==> src/rtl/mem_request_unit_pkg.sv <==
// Shared definitions for the memory request unit: bus widths, memoryModule
// command encodings, FSM state encodings and a small command helper.
package mem_request_unit_pkg;

    localparam int ADDR_W = 8;
    localparam int DATA_W = 8;

    // memoryModule cntrl encodings; 2'b11 is never driven.
    typedef enum logic [1:0] {
        CNTRL_NOP   = 2'b00,
        CNTRL_READ  = 2'b01,
        CNTRL_WRITE = 2'b10
    } cntrl_e;

    typedef enum logic [2:0] {
        ST_IDLE  = 3'd0,
        ST_REQ   = 3'd1,
        ST_RESP  = 3'd2,
        ST_DRAIN = 3'd3,
        ST_CLEAR = 3'd4
    } state_e;

    function automatic cntrl_e access_cntrl(input logic is_write);
        return is_write ? CNTRL_WRITE : CNTRL_READ;
    endfunction

endpackage

==> src/rtl/mem_request_unit_if.sv <==
// CPU-side request/response channel of the memory request unit.
//   master: the CPU datapath (drives requests, accepts responses)
//   slave : mem_request_unit (accepts requests, returns responses)
// Request:  reqValid/reqReady handshake carrying reqWrite, reqIndirect,
//           reqAddr, reqWdata.
// Response: respValid/respReady handshake carrying respRdata, respErr.
interface mem_request_unit_if;
    import mem_request_unit_pkg::*;

    logic              reqValid;
    logic              reqReady;
    logic              reqWrite;
    logic              reqIndirect;
    logic [ADDR_W-1:0] reqAddr;
    logic [DATA_W-1:0] reqWdata;
    logic              respValid;
    logic              respReady;
    logic [DATA_W-1:0] respRdata;
    logic              respErr;

    modport master (
        output reqValid, reqWrite, reqIndirect, reqAddr, reqWdata, respReady,
        input  reqReady, respValid, respRdata, respErr
    );

    modport slave (
        input  reqValid, reqWrite, reqIndirect, reqAddr, reqWdata, respReady,
        output reqReady, respValid, respRdata, respErr
    );

endinterface

==> src/rtl/mem_timeout_ctr.sv <==
// Saturating cycle counter that flags when an access phase has lasted
// TIMEOUT cycles. Shared by the REQ and DRAIN phases.
// Ports:
//   clk, rst : clock, asynchronous active-high reset
//   clr      : force count to zero (wins over en)
//   en       : count one cycle
//   hit      : count equals TIMEOUT-1 (this is the last allowed cycle)
module mem_timeout_ctr #(
    parameter int TIMEOUT = 64
) (
    input  logic clk,
    input  logic rst,
    input  logic clr,
    input  logic en,
    output logic hit
);
    localparam int W = $clog2(TIMEOUT);
    localparam logic [W-1:0] HIT_VAL = W'(TIMEOUT - 1);

    logic [W-1:0] cnt_q;
    logic [W-1:0] cnt_d;

    // Saturate at all-ones so a stalled enable can never wrap back to zero.
    always_comb begin
        cnt_d = cnt_q;
        if (clr) begin
            cnt_d = '0;
        end else if (en && (cnt_q != '1)) begin
            cnt_d = cnt_q + 1'b1;
        end
    end

    always_ff @(posedge clk or posedge rst) begin
        if (rst) begin
            cnt_q <= '0;
        end else begin
            cnt_q <= cnt_d;
        end
    end

    assign hit = (cnt_q == HIT_VAL);

endmodule

==> src/rtl/mem_request_unit.sv <==
// Upstream sequencer for memoryModule. Accepts one CPU load/store at a time,
// holds start/cntrl/isIndirect/addr/dataIn steady until dataReady (or a
// timeout), returns the result on the response channel, then waits for
// dataReady to fall before accepting the next request. RAM clears are
// sequenced as a fixed-length clrRAM pulse, deferred until the unit is idle.
// Ports:
//   clk, rst      : clock, asynchronous active-high reset
//   cpu           : CPU request/response channel (slave side)
//   clrReq        : one-cycle RAM clear request
//   busy          : unit is not idle
//   start, cntrl, isIndirect, addr, dataIn, clrRAM : to memoryModule
//   dataOut, dataReady                             : from memoryModule
module mem_request_unit
    import mem_request_unit_pkg::*;
#(
    parameter int TIMEOUT    = 64,
    parameter int CLR_CYCLES = 4
) (
    input  logic              clk,
    input  logic              rst,
    mem_request_unit_if.slave cpu,
    input  logic              clrReq,
    output logic              busy,
    output logic              start,
    output logic [1:0]        cntrl,
    output logic              isIndirect,
    output logic [ADDR_W-1:0] addr,
    output logic [DATA_W-1:0] dataIn,
    output logic              clrRAM,
    input  logic [DATA_W-1:0] dataOut,
    input  logic              dataReady
);
    localparam int CLR_W = $clog2(CLR_CYCLES + 1);
    localparam logic [CLR_W-1:0] CLR_LAST = CLR_W'(CLR_CYCLES - 1);

    state_e            state_q, state_d;
    logic              clr_pend_q, clr_pend_d;
    logic              write_q, write_d;
    logic              ind_q, ind_d;
    logic [ADDR_W-1:0] addr_q, addr_d;
    logic [DATA_W-1:0] wdata_q, wdata_d;
    logic [DATA_W-1:0] rdata_q, rdata_d;
    logic              err_q, err_d;
    logic [CLR_W-1:0]  clr_cnt_q, clr_cnt_d;

    logic req_ready;
    logic resp_valid;
    logic tmo_clr;
    logic tmo_en;
    logic tmo_hit;

    mem_timeout_ctr #(.TIMEOUT(TIMEOUT)) u_timeout (
        .clk (clk),
        .rst (rst),
        .clr (tmo_clr),
        .en  (tmo_en),
        .hit (tmo_hit)
    );

    always_comb begin
        state_d    = state_q;
        clr_pend_d = clr_pend_q;
        write_d    = write_q;
        ind_d      = ind_q;
        addr_d     = addr_q;
        wdata_d    = wdata_q;
        rdata_d    = rdata_q;
        err_d      = err_q;
        clr_cnt_d  = clr_cnt_q;

        req_ready  = 1'b0;
        resp_valid = 1'b0;
        start      = 1'b0;
        cntrl      = CNTRL_NOP;
        isIndirect = 1'b0;
        addr       = '0;
        dataIn     = '0;
        clrRAM     = 1'b0;
        // The timeout counter only runs in REQ and DRAIN; it sits at zero
        // everywhere else, so each of those phases starts from a fresh count.
        tmo_clr    = 1'b1;
        tmo_en     = 1'b0;

        // Clears requested while busy are remembered; repeats merge into one.
        if (clrReq && (state_q != ST_IDLE)) begin
            clr_pend_d = 1'b1;
        end

        case (state_q)
            ST_IDLE: begin
                // A clear in the same cycle wins, so the CPU must not see a
                // completed handshake for a request that is not captured.
                req_ready = !clr_pend_q && !clrReq;
                if (clrReq || clr_pend_q) begin
                    clr_pend_d = 1'b0;
                    clr_cnt_d  = '0;
                    state_d    = ST_CLEAR;
                end else if (cpu.reqValid) begin
                    write_d = cpu.reqWrite;
                    ind_d   = cpu.reqIndirect;
                    addr_d  = cpu.reqAddr;
                    wdata_d = cpu.reqWdata;
                    state_d = ST_REQ;
                end
            end
            ST_REQ: begin
                start      = 1'b1;
                cntrl      = access_cntrl(write_q);
                isIndirect = ind_q;
                addr       = addr_q;
                dataIn     = wdata_q;
                tmo_clr    = 1'b0;
                tmo_en     = 1'b1;
                if (dataReady) begin
                    rdata_d = write_q ? '0 : dataOut;
                    err_d   = 1'b0;
                    state_d = ST_RESP;
                end else if (tmo_hit) begin
                    rdata_d = '0;
                    err_d   = 1'b1;
                    state_d = ST_RESP;
                end
            end
            ST_RESP: begin
                resp_valid = 1'b1;
                if (cpu.respReady) begin
                    rdata_d = '0;
                    err_d   = 1'b0;
                    state_d = ST_DRAIN;
                end
            end
            ST_DRAIN: begin
                // Keep start low until memoryModule drops dataReady, otherwise
                // the next access could see a stale ready on its first cycle.
                tmo_clr = 1'b0;
                tmo_en  = 1'b1;
                if (!dataReady || tmo_hit) begin
                    state_d = ST_IDLE;
                end
            end
            ST_CLEAR: begin
                clrRAM = 1'b1;
                if (clr_cnt_q == CLR_LAST) begin
                    state_d = ST_IDLE;
                end else begin
                    clr_cnt_d = clr_cnt_q + 1'b1;
                end
            end
            default: begin
                state_d = ST_IDLE;
            end
        endcase
    end

    always_ff @(posedge clk or posedge rst) begin
        if (rst) begin
            state_q    <= ST_IDLE;
            clr_pend_q <= 1'b0;
            write_q    <= 1'b0;
            ind_q      <= 1'b0;
            addr_q     <= '0;
            wdata_q    <= '0;
            rdata_q    <= '0;
            err_q      <= 1'b0;
            clr_cnt_q  <= '0;
        end else begin
            state_q    <= state_d;
            clr_pend_q <= clr_pend_d;
            write_q    <= write_d;
            ind_q      <= ind_d;
            addr_q     <= addr_d;
            wdata_q    <= wdata_d;
            rdata_q    <= rdata_d;
            err_q      <= err_d;
            clr_cnt_q  <= clr_cnt_d;
        end
    end

    assign busy          = (state_q != ST_IDLE);
    assign cpu.reqReady  = req_ready;
    assign cpu.respValid = resp_valid;
    assign cpu.respRdata = rdata_q;
    assign cpu.respErr   = err_q;

endmodule

==> src/flat_wrapper.sv <==
// flat-port wrapper written by rule: the top's interface ports become plain ports
module mem_request_unit_flat import mem_request_unit_pkg::*;
#(
    parameter int TIMEOUT    = 64,
    parameter int CLR_CYCLES = 4
)
  (clk, rst, clrReq, busy, start, cntrl, isIndirect, addr, dataIn, clrRAM, dataOut, dataReady, cpu_reqValid, cpu_reqWrite, cpu_reqIndirect, cpu_reqAddr, cpu_reqWdata, cpu_respReady, cpu_reqReady, cpu_respValid, cpu_respRdata, cpu_respErr);
  mem_request_unit_if cpu_i ();
  input  logic clk;
  input  logic rst;
  input  logic clrReq;
  output logic busy;
  output logic start;
  output logic [1:0] cntrl;
  output logic isIndirect;
  output logic [ADDR_W-1:0] addr;
  output logic [DATA_W-1:0] dataIn;
  output logic clrRAM;
  input  logic [DATA_W-1:0] dataOut;
  input  logic dataReady;
  input wire logic [$bits(cpu_i.reqValid)-1:0] cpu_reqValid;
  input wire logic [$bits(cpu_i.reqWrite)-1:0] cpu_reqWrite;
  input wire logic [$bits(cpu_i.reqIndirect)-1:0] cpu_reqIndirect;
  input wire logic [$bits(cpu_i.reqAddr)-1:0] cpu_reqAddr;
  input wire logic [$bits(cpu_i.reqWdata)-1:0] cpu_reqWdata;
  input wire logic [$bits(cpu_i.respReady)-1:0] cpu_respReady;
  output wire logic [$bits(cpu_i.reqReady)-1:0] cpu_reqReady;
  output wire logic [$bits(cpu_i.respValid)-1:0] cpu_respValid;
  output wire logic [$bits(cpu_i.respRdata)-1:0] cpu_respRdata;
  output wire logic [$bits(cpu_i.respErr)-1:0] cpu_respErr;
  assign cpu_i.reqValid = cpu_reqValid;
  assign cpu_i.reqWrite = cpu_reqWrite;
  assign cpu_i.reqIndirect = cpu_reqIndirect;
  assign cpu_i.reqAddr = cpu_reqAddr;
  assign cpu_i.reqWdata = cpu_reqWdata;
  assign cpu_i.respReady = cpu_respReady;
  assign cpu_reqReady = cpu_i.reqReady;
  assign cpu_respValid = cpu_i.respValid;
  assign cpu_respRdata = cpu_i.respRdata;
  assign cpu_respErr = cpu_i.respErr;
  mem_request_unit #(.TIMEOUT(TIMEOUT), .CLR_CYCLES(CLR_CYCLES)) u_core (.clk(clk), .rst(rst), .cpu(cpu_i), .clrReq(clrReq), .busy(busy), .start(start), .cntrl(cntrl), .isIndirect(isIndirect), .addr(addr), .dataIn(dataIn), .clrRAM(clrRAM), .dataOut(dataOut), .dataReady(dataReady));
endmodule
==> config.mk <==
export PLATFORM = asap7
export DESIGN_NAME = mem_request_unit_flat
export DESIGN_NICKNAME = d
export VERILOG_FILES = /design/src/rtl/mem_request_unit_pkg.sv /design/src/rtl/mem_request_unit_if.sv /design/src/rtl/mem_timeout_ctr.sv /design/src/rtl/mem_request_unit.sv /design/src/flat_wrapper.sv
export SDC_FILE = /design/constraint.sdc
export NUM_CORES = 1
export LEC_CHECK = 0
export ABC_AREA = 1
export BUFFER_PORTS_ARGS = -buffer_cell BUFx2_ASAP7_75t_R
export CELL_PAD_IN_SITES_DETAIL_PLACEMENT = 0
export CELL_PAD_IN_SITES_GLOBAL_PLACEMENT = 1
export CORE_MARGIN = 2.5
export CORE_UTILIZATION = 35
export CORNER = TC
export CTS_BUF_LIST = BUFx4_ASAP7_75t_R BUFx8_ASAP7_75t_R
export CTS_CLUSTER_SIZE = 16
export DETAILED_ROUTE_END_ITERATION = 10
export PLACE_DENSITY = 0.73
export SYNTH_ARGS = -nofsm -noshare
export SYNTH_HDL_FRONTEND = slang
export SYNTH_SLANG_ARGS = --single-unit
==> constraint.sdc <==
# times in ps, capacitances in fF
create_clock -name clk -period 340 [get_ports clk]
set_clock_uncertainty 20 [all_clocks]
set_input_delay 34 -clock clk [delete_from_list [all_inputs] [get_ports clk]]
set_output_delay 34 -clock clk [all_outputs]
set_load 2 [all_outputs]
==> impl_results.md, run 1 <==
- Status: finished, final reports clean
- DRC viols: 0
- P_sw: 0.241 mW
- Worst hold path depth: 4
- CTS Root Buffer Type: BUFx4
- YS warnings: 1
- Post-DR wirelength/cell: 1.65 µm
- DRT Pass-1 Iters: 4
- Startpoint Class: flop
- Die H: 14.8 µm
- Yosys reg bits: 40
- Async S/R FF share, synth: 100%
- Area Growth Syn to Fin: 34.7%
- Max-cap viol count: 0
- Starting DRT DRC Count: 59
- Yosys top cell area share: 45.4%
- Post-synthesis cell area: 33.4 µm²
- DR vias: 2513
- CTS sink cnt: 40
- Count of cell types in the netlist: 26
- Total length of routed wires: 765 µm
- TritonCTS Buffers: 5
- Fin Hold WS: 2.42 ps
- Count leader, synth: INVx1
- Mean Syn Cell Area: 0.135 µm²
- Max-slew violations: 0
- Critical Path RT: 286 ps
- CTS H-tree depth: 2
- GR Overflow Total: 0
- Worst r2r src: u_core.state_q[2]
- Largest net degree at the start of global routing: 41
- Crit path max fanout: 24
- R2r endpoint: u_core.cpu.respRdata[3]
- Setup slack, reg-to-reg: 38 ps
- Num rows: 35
- Gpl congestion: 0.526
- Worst-path clk slew: 25 ps
- Power per Cell Area: 13200 mW/mm²
- Die X-Extent: 14.8 µm
- Period utilisation layout: 97.5%
- Antenna viol nets, final: 0
- Setup violations, final: 0
- Post-Place Cells: 413
- Clock share of power: 14.5%
- Sw Ratio: 40.7%
- Pleak: 32.1 nW
- CTS tree: built
- Peak VDD IR: 0.00287 V
- Synth cell count leaders: 41 x INVx1, 40 x DFFASRHQNx1, 38 x AND3x1
- Vias in the first global route: 2521
- Fmax: 3020 MHz
- Core area: 91.9 µm²
- Type of the worst setup path: flop to output port
- Worst-Skew Late Latency: 56 ps
- Hold WC Path Type: input pin to flop
- Sequential share of power: 35.4%
- Starting density of the core: 36.3%
- Antenna cells: 0
- Synth top area cells: DFFASRHQNx1 45%, AND3x1 10%, NAND2x1 8.6%
- First-pass GRT wire length: 1.25 mm
- Part of the power in combinational logic: 50.1%
- Max-slew headroom: 59.0%
- Drt via density: 5.43
- Hold Path Origin: cpu_reqWdata[4]
- Cell taking the most area after synthesis: DFFASRHQNx1
- I/O Buffers: 64
- CP endpoint kind: output port
- Nets: 424
- Hold endpoint: u_core.wdata_q[4]
- Clock buffer depth: 2
- Finished Layout Cells: 463
- Crit path DAT: 278 ps
- Main synth FF type: DFFASRHQNx1
- GRT Resource Usage Total: 4.44%
- RSZ-0062 raised after global routing: true
- Gate Count Post-Synth: 247
- Length in cells of the worst reg-to-reg path: 7
- Share of cells above drive strength 1: 35.6%
- Layout Utilization: 49.0%
- Pin slew with the least headroom to its limit: 131 ps
- Int Power: 0.351 mW
- Sequential fraction of the synthesis area: 45.4%
- Minimum clock period: 332 ps
- HPWL reported at the end of detailed placement: 576 µm
- Die area: 218 µm²
- Final hold viol count: 0
- Io pins: 65
cell type report:
| cell class | instances | area, µm² |
|---|---|---|
| fill | 526 | 46.9 |
| sequential | 40 | 15.2 |
| multi-input combinational | 148 | 14.6 |
| timing repair buffer | 113 | 8.56 |
| tap | 70 | 2.04 |
| inverter | 44 | 2.01 |
| tie | 40 | 1.75 |
| clock buffer | 7 | 0.714 |
| clock inverter | 1 | 0.102 |
power by group through the flow:
stage	clock [mW]	sequential [mW]	combinational, mW
final	0.0859	0.210	0.297
after global routing	0.0913	0.213	0.316
after CTS	0.0878	0.211	0.296
after detailed placement	0	0.218	0.278
after global placement	0	0.217	0.277
after floorplan	0	0.209	0.243
timing repair:
action	4_1_cts	5_1_grt
endpoints found under the hold margin	63	0
hold buffers	37	0
gates resized for setup	0	2
endpoints found under the setup margin	18	20
setup buffers	3	2
layer usage:
metal | routed length (µm) | up-vias | track usage, %
M1 | - | 1025 | -
M2 | 288 | 1343 | 9.23
M3 | 328 | 116 | 7.90
M4 | 122 | 29 | 3.62
M5 | 25 | 0 | 1.16
M6 | 0 | 0 | 0
M7 | 0 | - | 0
placed cells by master, fill, tap and decap left out:
cell	count
OA21x2	5
BUFx10	1
INVx2	2
NOR3x1	2
AOI221x1	1
NAND2x2	3
INVx1	41
BUFx4f	1
NAND2x1	33
AND2x2	3
OR3x1	1
AO21x1	22
BUFx3	10
NOR2x1	15
NOR2x2	3
AO21x2	1
TIEHIx1	40
AOI21x1	4
DFFASRHQNx1	40
BUFx4	7
OAI21x1	11
INVx5	2
AND3x1	38
NAND3x1	3
NAND3x2	1
AOI22x1	2
BUFx2	101
stage by stage:
| stage | area (µm²) | total power, mW | worst slack (ps) | setup TNS, ps |
|---|---|---|---|---|
| after floorplan | 35.1 | 0.452 | 77.2 | 0 |
| after global placement | 40.9 | 0.494 | 35.0 | 0 |
| after detailed placement | 40.9 | 0.496 | 28.2 | 0 |
| after CTS | 44.7 | 0.595 | 0.200 | 0 |
| after global routing | 45.0 | 0.620 | -4.71 | -4.71 |
| final | 45.0 | 0.593 | 8.40 | 0 |
state kept, by name (all words and copies together), names as in the netlist:
signal                  count
u_core.cpu.respErr          1
u_core.clr_pend_q           1
u_core.cpu.respRdata        8
u_core.clr_cnt_q            3
u_core.ind_q                1
u_core.wdata_q              8
u_core.u_timeout.cnt_q      6
u_core.write_q              1
u_core.addr_q               8
u_core.state_q              3
worst max-delay path, stage by stage, from the launching register on:
cell,delay [ps]
DFFASRHQNx1,68
BUFx10,37
NAND3x2,26
NOR2x1,20
BUFx4f,34
BUFx2,30
worst max path at each step:
| stage | from | endpoint | slack [ps] | cells past startpoint |
|---|---|---|---|---|
| final | u_core.state_q[1] | cpu_reqReady | 8 | 5 |
| after global routing | u_core.state_q[1] | cpu_reqReady | -5 | 5 |
| after CTS | u_core.state_q[0] | cntrl[0] | 0.2 | 5 |
| after detailed placement | u_core.state_q[2] | u_core.cpu.respRdata[5] | 28 | 6 |
| after global placement | u_core.state_q[2] | u_core.cpu.respRdata[4] | 35 | 6 |
| after floorplan | u_core.u_timeout.cnt_q[0] | u_core.cpu.respErr | 77 | 6 |
cell families (layout without fill, tap and decap cells):
group,count (synthesis),count (layout),share of synthesized area (%)
AOI/OAI and AO/OA,46,46,14.3
buffers and inverters,58,165,10.7
other,1,40,0.131
and+or+nand+nor,102,102,29.5
DFF,40,40,45.4
Power figures use the tool's default switching activity.
==> run 2, diff against run 1 <==
- CORE_MARGIN: 2.5 -> 1
- PLACE_DENSITY: 0.73 -> 0.72
- SYNTH_HIERARCHICAL: unset -> 1
- SYNTH_MINIMUM_KEEP_SIZE: unset -> 0
==> run 2 against run 1 <==
Net effect:
- power is 6.6% higher
- final area is 5.2% higher
- die area fell by 34%
- first-iteration DRC count down 44%
- count of clock-buffer cells in the layout fell by 2
- largest cell class is now multi-input combinational cells
==> impl_results.md, run 2 <==
- Period utilisation layout: 97.0% (-0.57 points)
- Int Power: 0.365 mW (+4.0%)
- Num rows: 36 (+2.9%)
- Commonest non-fill, non-tap cell in the layout: BUFx2
- Clock share of power: 11.8% (-2.7 points)
- CTS H-tree depth: 2 (unchanged)
- CP endpoint kind: output port
- Sequential fraction of the synthesis area: 43.1% (-2.3 points)
- Starting DRT DRC Count: 33 (-44%)
- Hold endpoint: u_core/state_q[1]
- Die H: 12.0 µm (-19%)
- Crit path max fanout: 10 (-58%)
- Critical Path Source: u_core/state_q[0]
- Cell taking the most area after synthesis: DFFASRHQNx1
- CTS tree: built
- First-pass GRT wire length: 1.13 mm (-9.4%)
- Io pins: 65 (unchanged)
- Peak VDD IR: 0.00293 V (+1.8%)
- Xor/xnor share of the synthesized area: 0% (unchanged)
- R2r endpoint: u_core/wdata_q[7]
- Starting density of the core: 36.2% (-0.12 points)
- Worst slack, placed: 34.0 ps (+5.76 ps)
- Core area: 97.1 µm² (+5.7%)
- GR Overflow Total: 0 (unchanged)
- RSZ-0062 raised after global routing: false
- Main combinational cell family by area after synthesis: simple AND/OR/NAND/NOR gates
- Post-Place Cells: 413 (unchanged)
- Count of cell types in the netlist: 29 (+12%)
- M4 WL: 55 µm (-55%)
- Post-synthesis cell area: 35.2 µm² (+5.4%)
- Most frequent cells in the layout: 103 x BUFx2, 49 x NOR2x1, 40 x DFFASRHQNx1, 40 x TIEHIx1, 34 x INVx1
- Area of the multi-input gates: 16.8 µm² (+15%)
- DRC viols: 0 (unchanged)
- Final hold viol count: 0 (unchanged)
- Sw Ratio: 42.2% (+1.5 points)
- Max-slew violations: 0 (unchanged)
- Sequential share of power: 38.5% (+3.1 points)
- GRT Resource Usage Total: 5.81% (+1.4 points)
- Slowest CP cell: DFFASRHQNx1
- Design Power: 0.632 mW (+6.6%)
- Count leader, synth: NOR2x1
- Synth cell count leaders: 49 x NOR2x1, 40 x DFFASRHQNx1, 34 x INVx1
- Crit-path cells: BUFx3, NAND2x1, NOR2x1, BUFx4f, BUFx2
- HPWL reported at the end of detailed placement: 499 µm (-13%)
- Vias in the first global route: 2494 (-1.1%)
- Max-slew headroom: 60.6% (+1.7 points)
- YS warnings: 34 (+33)
- Nets: 426 (+0.47%)
- Wire length on M3: 307 µm (-6.4%)
- Main synth FF type: DFFASRHQNx1
- Setup slack, reg-to-reg: 27 ps (-11 ps)
- Minimum clock period: 330 ps (-1.94 ps)
- Length in cells of the worst reg-to-reg path: 8 (+1)
- Worst r2r src: u_core/state_q[0]
- Max-cap viol count: 0 (unchanged)
- Gpl congestion: 0.498 (-5.4%)
- Wire length on M2: 269 µm (-6.6%)
- CP max stage delay: 74 ps (+6 ps)
- Worst-path clk slew: 23 ps (-2 ps)
- Yosys top cell area share: 43.1% (-2.3 points)
- Hold WC Path Type: input pin to flop
- Gate Count Post-Synth: 242 (-2.0%)
- Crit path DAT: 276 ps (-2 ps)
- Setup violations, final: 0 (unchanged)
- Synth top area cells: DFFASRHQNx1 43%, NOR2x1 12%, NAND3x1 5.9%
- Setup ws final: 10.3 ps (+1.94 ps)
- Area share of fa/ha/maj cells after synthesis: 0% (unchanged)
- Async S/R FF share, synth: 100% (unchanged)
- Pleak: 32.7 nW (+1.9%)
- Critical Path RT: 286 ps (about the same)
- Startpoint Class: flop
- Post-DR wirelength/cell: 1.42 µm (-14%)
- Simple-gate share of the synthesized area: 34.1% (+4.7 points)
- Largest net degree at the start of global routing: 35 (-15%)
- Status: finished, final reports clean
- Antenna cells: 0 (unchanged)
- Pin slew with the least headroom to its limit: 126 ps (-5.33 ps)
- Mean Syn Cell Area: 0.145 µm² (+7.6%)
- Clock buffer depth: 2 (unchanged)
- Fraction of the mapped netlist area in compound gates: 13.6% (-0.73 points)
- Final TNS setup: 0 ps (unchanged)
- Drt via density: 5.41 (-0.41%)
- Fmax: 3030 MHz (+0.59%)
- Worst hold path depth: 4 (unchanged)
- DRT Pass-1 Iters: 5 (+1)
- Area Growth Syn to Fin: 34.4%
- Worst Path Buf+Inv: 3 (unchanged)
- Finished Layout Cells: 466 (+0.65%)
- Hold Path Origin: cpu_reqValid
- Type of the worst setup path: flop to output port
- CTS sink cnt: 40 (unchanged)
- I/O Buffers: 64 (unchanged)
- Die area: 145 µm² (-34%)
- Yosys reg bits: 40 (unchanged)
- CP delay by family, top: buffers and inverters
- P_sw: 0.266 mW (+10%)
- Worst-Skew Late Latency: 56 ps (about the same)
- Power per Cell Area: 13400 mW/mm² (+1.4%)
- Share of cells above drive strength 1: 37.3% (+1.7 points)
- # fillers: 530 (+0.76%)
- Die X-Extent: 12.0 µm (-19%)
- Storage element area: 15.2 µm² (unchanged)
- CTS Root Buffer Type: BUFx4
- Total length of routed wires: 663 µm (-13%)
- TritonCTS Buffers: 5 (unchanged)
- DR vias: 2519 (+0.24%)
- Part of the power in combinational logic: 49.7% (-0.4 points)
- Antenna viol nets, final: 0 (unchanged)
[run 2: power groups by stage]
stage          Clock [mW]  Sequential (mW)  Combinational, mW
3_5_place_dp            0            0.255              0.285
2_1_floorplan           0            0.245              0.248
4_1_cts            0.0769            0.244              0.315
6_report           0.0745            0.243              0.314
3_3_place_gp            0            0.255              0.282
5_1_grt            0.0809            0.248              0.330
[run 2: logic make-up (layout without fill, tap and decap cells)]
kind of cell           count (synthesis)  in the layout
and+or+nand+nor                      106            106
buffers and inverters                 49            163
AOI/OAI and AO/OA                     45             45
DFF                                   40             40
other                                  2             40
[run 2: how the worst max path moves through the flow]
| stage | slack [ps] | cells past startpoint | endpoint |
|---|---|---|---|
| after floorplan | 28 | 9 | u_core/cpu.respErr |
| after global placement | 36 | 6 | dataIn[1] |
| after detailed placement | 34 | 6 | addr[4] |
| after CTS | 1 | 6 | addr[4] |
| after global routing | 3 | 5 | cpu_respValid |
| final | 10 | 5 | cpu_respValid |
[run 2: repair_timing]
| action | in CTS | in global routing |
|---|---|---|
| cloned | 0 | 0 |
| hold buffers | 39 | 0 |
| gates resized for setup | 0 | 4 |
| setup buffers | 7 | 0 |
| setup endpoints to repair | 19 | 19 |
| endpoints found under the hold margin | 58 | 0 |
[run 2: cell type report]
type | count | area share [%]
inverters | 38 | 3.67
clock buffers | 5 | 1.08
clock inverters | 2 | 0.308
flip-flops and latches | 40 | 32.1
tie cells | 40 | 3.70
repair buffers | 118 | 19.2
multi-input cells | 151 | 35.5
well taps | 72 | 4.44
[run 2: metrics by stage]
| step | util [%] | area (µm²) | hold WS, ps |
|---|---|---|---|
| final | 48.7 | 47.3 | 0.895 |
| after global routing | 48.7 | 47.3 | 0.841 |
| after CTS | 48.6 | 47.2 | 0.717 |
| after detailed placement | 44.3 | 43.0 | 28.8 |
| after global placement | 44.3 | 43.0 | 28.8 |
| after floorplan | - | 36.8 | 5.55 |
[run 2: metal layers]
| layer | vias to the layer above | track usage, % | share of wire, % |
|---|---|---|---|
| M4 | 38 | 2.20 | 8.3 |
| M7 | - | 0 | 0 |
| M1 | 1013 | - | - |
| M6 | 0 | 0 | 0 |
| M2 | 1347 | 13.2 | 41 |
| M3 | 121 | 11.2 | 46 |
| M5 | 0 | 1.99 | 4.5 |
[run 2: tightest hold or removal path: cells and delay by family]
family | cells | cell delay, ps
AND/OR/NAND/NOR | 2 | 33
AO/OA/AOI/OAI | 1 | 10
buffers and inverters | 1 | 15
==> run 3, diff against run 2 <==
- CTS_BUF_LIST: BUFx4_ASAP7_75t_R BUFx8_ASAP7_75t_R -> unset
- GPL_ROUTABILITY_DRIVEN: unset -> 0
==> run 3 against run 2 <==
Net effect:
- wire length grew 1.1%
- register-to-register slack got worse by 5 ps
- count of clock-buffer cells in the layout is 1 higher
- power is 0.39% higher
- maximum frequency rose by 0.18%
- largest power group unchanged
- highest routed layer unchanged
==> impl_results.md, run 3 (synthesis results as in run 2) <==
- Largest net degree at the start of global routing: 35 (unchanged)
- DRC viols: 0 (unchanged)
- CTS H-tree depth: 2 (unchanged)
- DRT Pass-1 Iters: 5 (unchanged)
- I/O Buffers: 64 (unchanged)
- Die H: 12.0 µm (unchanged)
- Final TNS setup: 0 ps (unchanged)
- Antenna viol nets, final: 0 (unchanged)
- Starting density of the core: 36.2% (unchanged)
- RSZ-0062 raised after global routing: false
- Max-slew headroom: 60.8% (+0.15 points)
- Nets: 430 (+0.94%)
- Peak VDD IR: 0.00304 V (+4.0%)
- Num rows: 36 (unchanged)
- GRT Resource Usage Total: 5.89% (+0.077 points)
- Io pins: 65 (unchanged)
- First-pass GRT wire length: 1.14 mm (+0.89%)
- Status: finished, final reports clean
- Commonest non-fill, non-tap cell in the layout: BUFx2
- Max-slew violations: 0 (unchanged)
- Period utilisation layout: 96.8% (-0.18 points)
- Startpoint Class: flop
- Fmax: 3040 MHz (+0.18%)
- Most frequent cells in the layout: 110 x BUFx2, 49 x NOR2x1, 40 x DFFASRHQNx1, 40 x TIEHIx1, 34 x INVx1
- Setup violations, final: 0 (unchanged)
- Pin slew with the least headroom to its limit: 125 ps (-0.478 ps)
- CTS Root Buffer Type: BUFx2
- Starting DRT DRC Count: 31 (-6.1%)
- Total length of routed wires: 670 µm (+1.1%)
- Setup ws final: 10.9 ps (+0.596 ps)
- HPWL reported at the end of detailed placement: 499 µm (unchanged)
- Post-DR wirelength/cell: 1.43 µm (+0.20%)
- Critical Path Source: u_core/state_q[0]
- Crit path max fanout: 10 (unchanged)
- Drt via density: 5.41 (about the same)
- Pleak: 33.2 nW (+1.5%)
- Power per Cell Area: 13300 mW/mm² (-0.29%)
- Worst r2r src: u_core/state_q[2]
- Antenna cells: 0 (unchanged)
- Hold WC Path Type: input pin to asynchronous set/reset pin
- TritonCTS Buffers: 5 (unchanged)
- Max-cap viol count: 0 (unchanged)
- Clock buffer depth: 2 (unchanged)
- GR Overflow Total: 0 (unchanged)
- Core area: 97.1 µm² (unchanged)
- Critical Path RT: 286 ps (about the same)
- Crit path DAT: 275 ps (about the same)
- Vias in the first global route: 2506 (+0.48%)
- CTS tree: built
- Die area: 145 µm² (unchanged)
- Area Growth Syn to Fin: 35.3%
- Type of the worst setup path: flop to output port
- CP endpoint kind: output port
- Share of cells above drive strength 1: 37.9% (+0.63 points)
- Worst slack, placed: 34.0 ps (unchanged)
- Worst-Skew Late Latency: 53 ps (-2 ps)
- Worst-path clk slew: 37 ps (+13 ps)
- CTS sink cnt: 40 (unchanged)
- Minimum clock period: 329 ps (-0.596 ps)
- Die X-Extent: 12.0 µm (unchanged)
- Final hold viol count: 0 (unchanged)
- DR vias: 2543 (+0.95%)
- Design Power: 0.634 mW (+0.39%)
-- run 3: cell types whose count changed in the layout (fill, tap and decap cells not counted), sizes merged --
cell / previous run / this run
BUF: 123 / 128
INV: 40 / 39
-- run 3: through the flow --
stage	cells	hold slack (ps)	instance area [µm²]	utilization [%]
global placement	413	28.8	43.0	44.3
global route	470	0.258	47.6	49.0
floorplan	280	5.55	36.8	-
finish	470	1.21	47.6	49.0
CTS	468	2.11	47.4	48.8
detailed placement	413	28.8	43.0	44.3
-- run 3: cell type report --
cell class                 instances  area, µm²
fill                             520       49.5
sequential                        40       15.2
clock buffer                       6      0.569
inverter                          38       1.74
tap                               72       2.10
timing repair buffer             122       9.40
clock inverter                     1     0.0875
multi-input combinational        151       16.8
tie                               40       1.75
-- run 3: path summary, 6_finish.rpt --
kind / end / slack, ps / cells past startpoint
max in group asynchronous: u_core/wdata_q[2] / 253 / 4
setup reg to reg: u_core/wdata_q[7] / 23 / 8
setup / recovery: cpu_respValid / 11 / 5
hold reg to reg: u_core/cpu.respRdata[4] / 34 / 1
hold / removal: u_core/clr_pend_q / 1 / 4
min in group clk: u_core/cpu.respRdata[0] / 4 / 5
-- run 3: routing by layer --
layer | GRT usage (%) | wire, µm | vias to the layer above
M1 | - | - | 1022
M3 | 11.4 | 312 | 125
M5 | 2.08 | 31 | 0
M6 | 0 | 0 | 0
M2 | 13.3 | 269 | 1357
M4 | 2.17 | 56 | 39
M7 | 0 | 0 | -
-- run 3: where the power goes --
group	leakage (nW)	internal (mW)	switching [mW]	total, mW
Combinational	26.0	0.143	0.174	0.317
Sequential	6.49	0.195	0.0477	0.243
Clock	0.750	0.0288	0.0456	0.0745
Total	33.2	0.367	0.267	0.634
-- run 3: critical path, stage by stage (launching register included) --
cell,delay [ps]
DFFASRHQNx1,77
BUFx3,29
NAND2x1,24
NOR2x1,26
BUFx4f,34
BUFx2,29
-- run 3: timing repair --
action                                 4_1_cts  5_1_grt
setup endpoints to repair                   19       19
hold buffers                                41        0
pin swaps                                    0        1
endpoints found under the hold margin       60        0
resized for setup                            1        3
setup buffers                                7        2
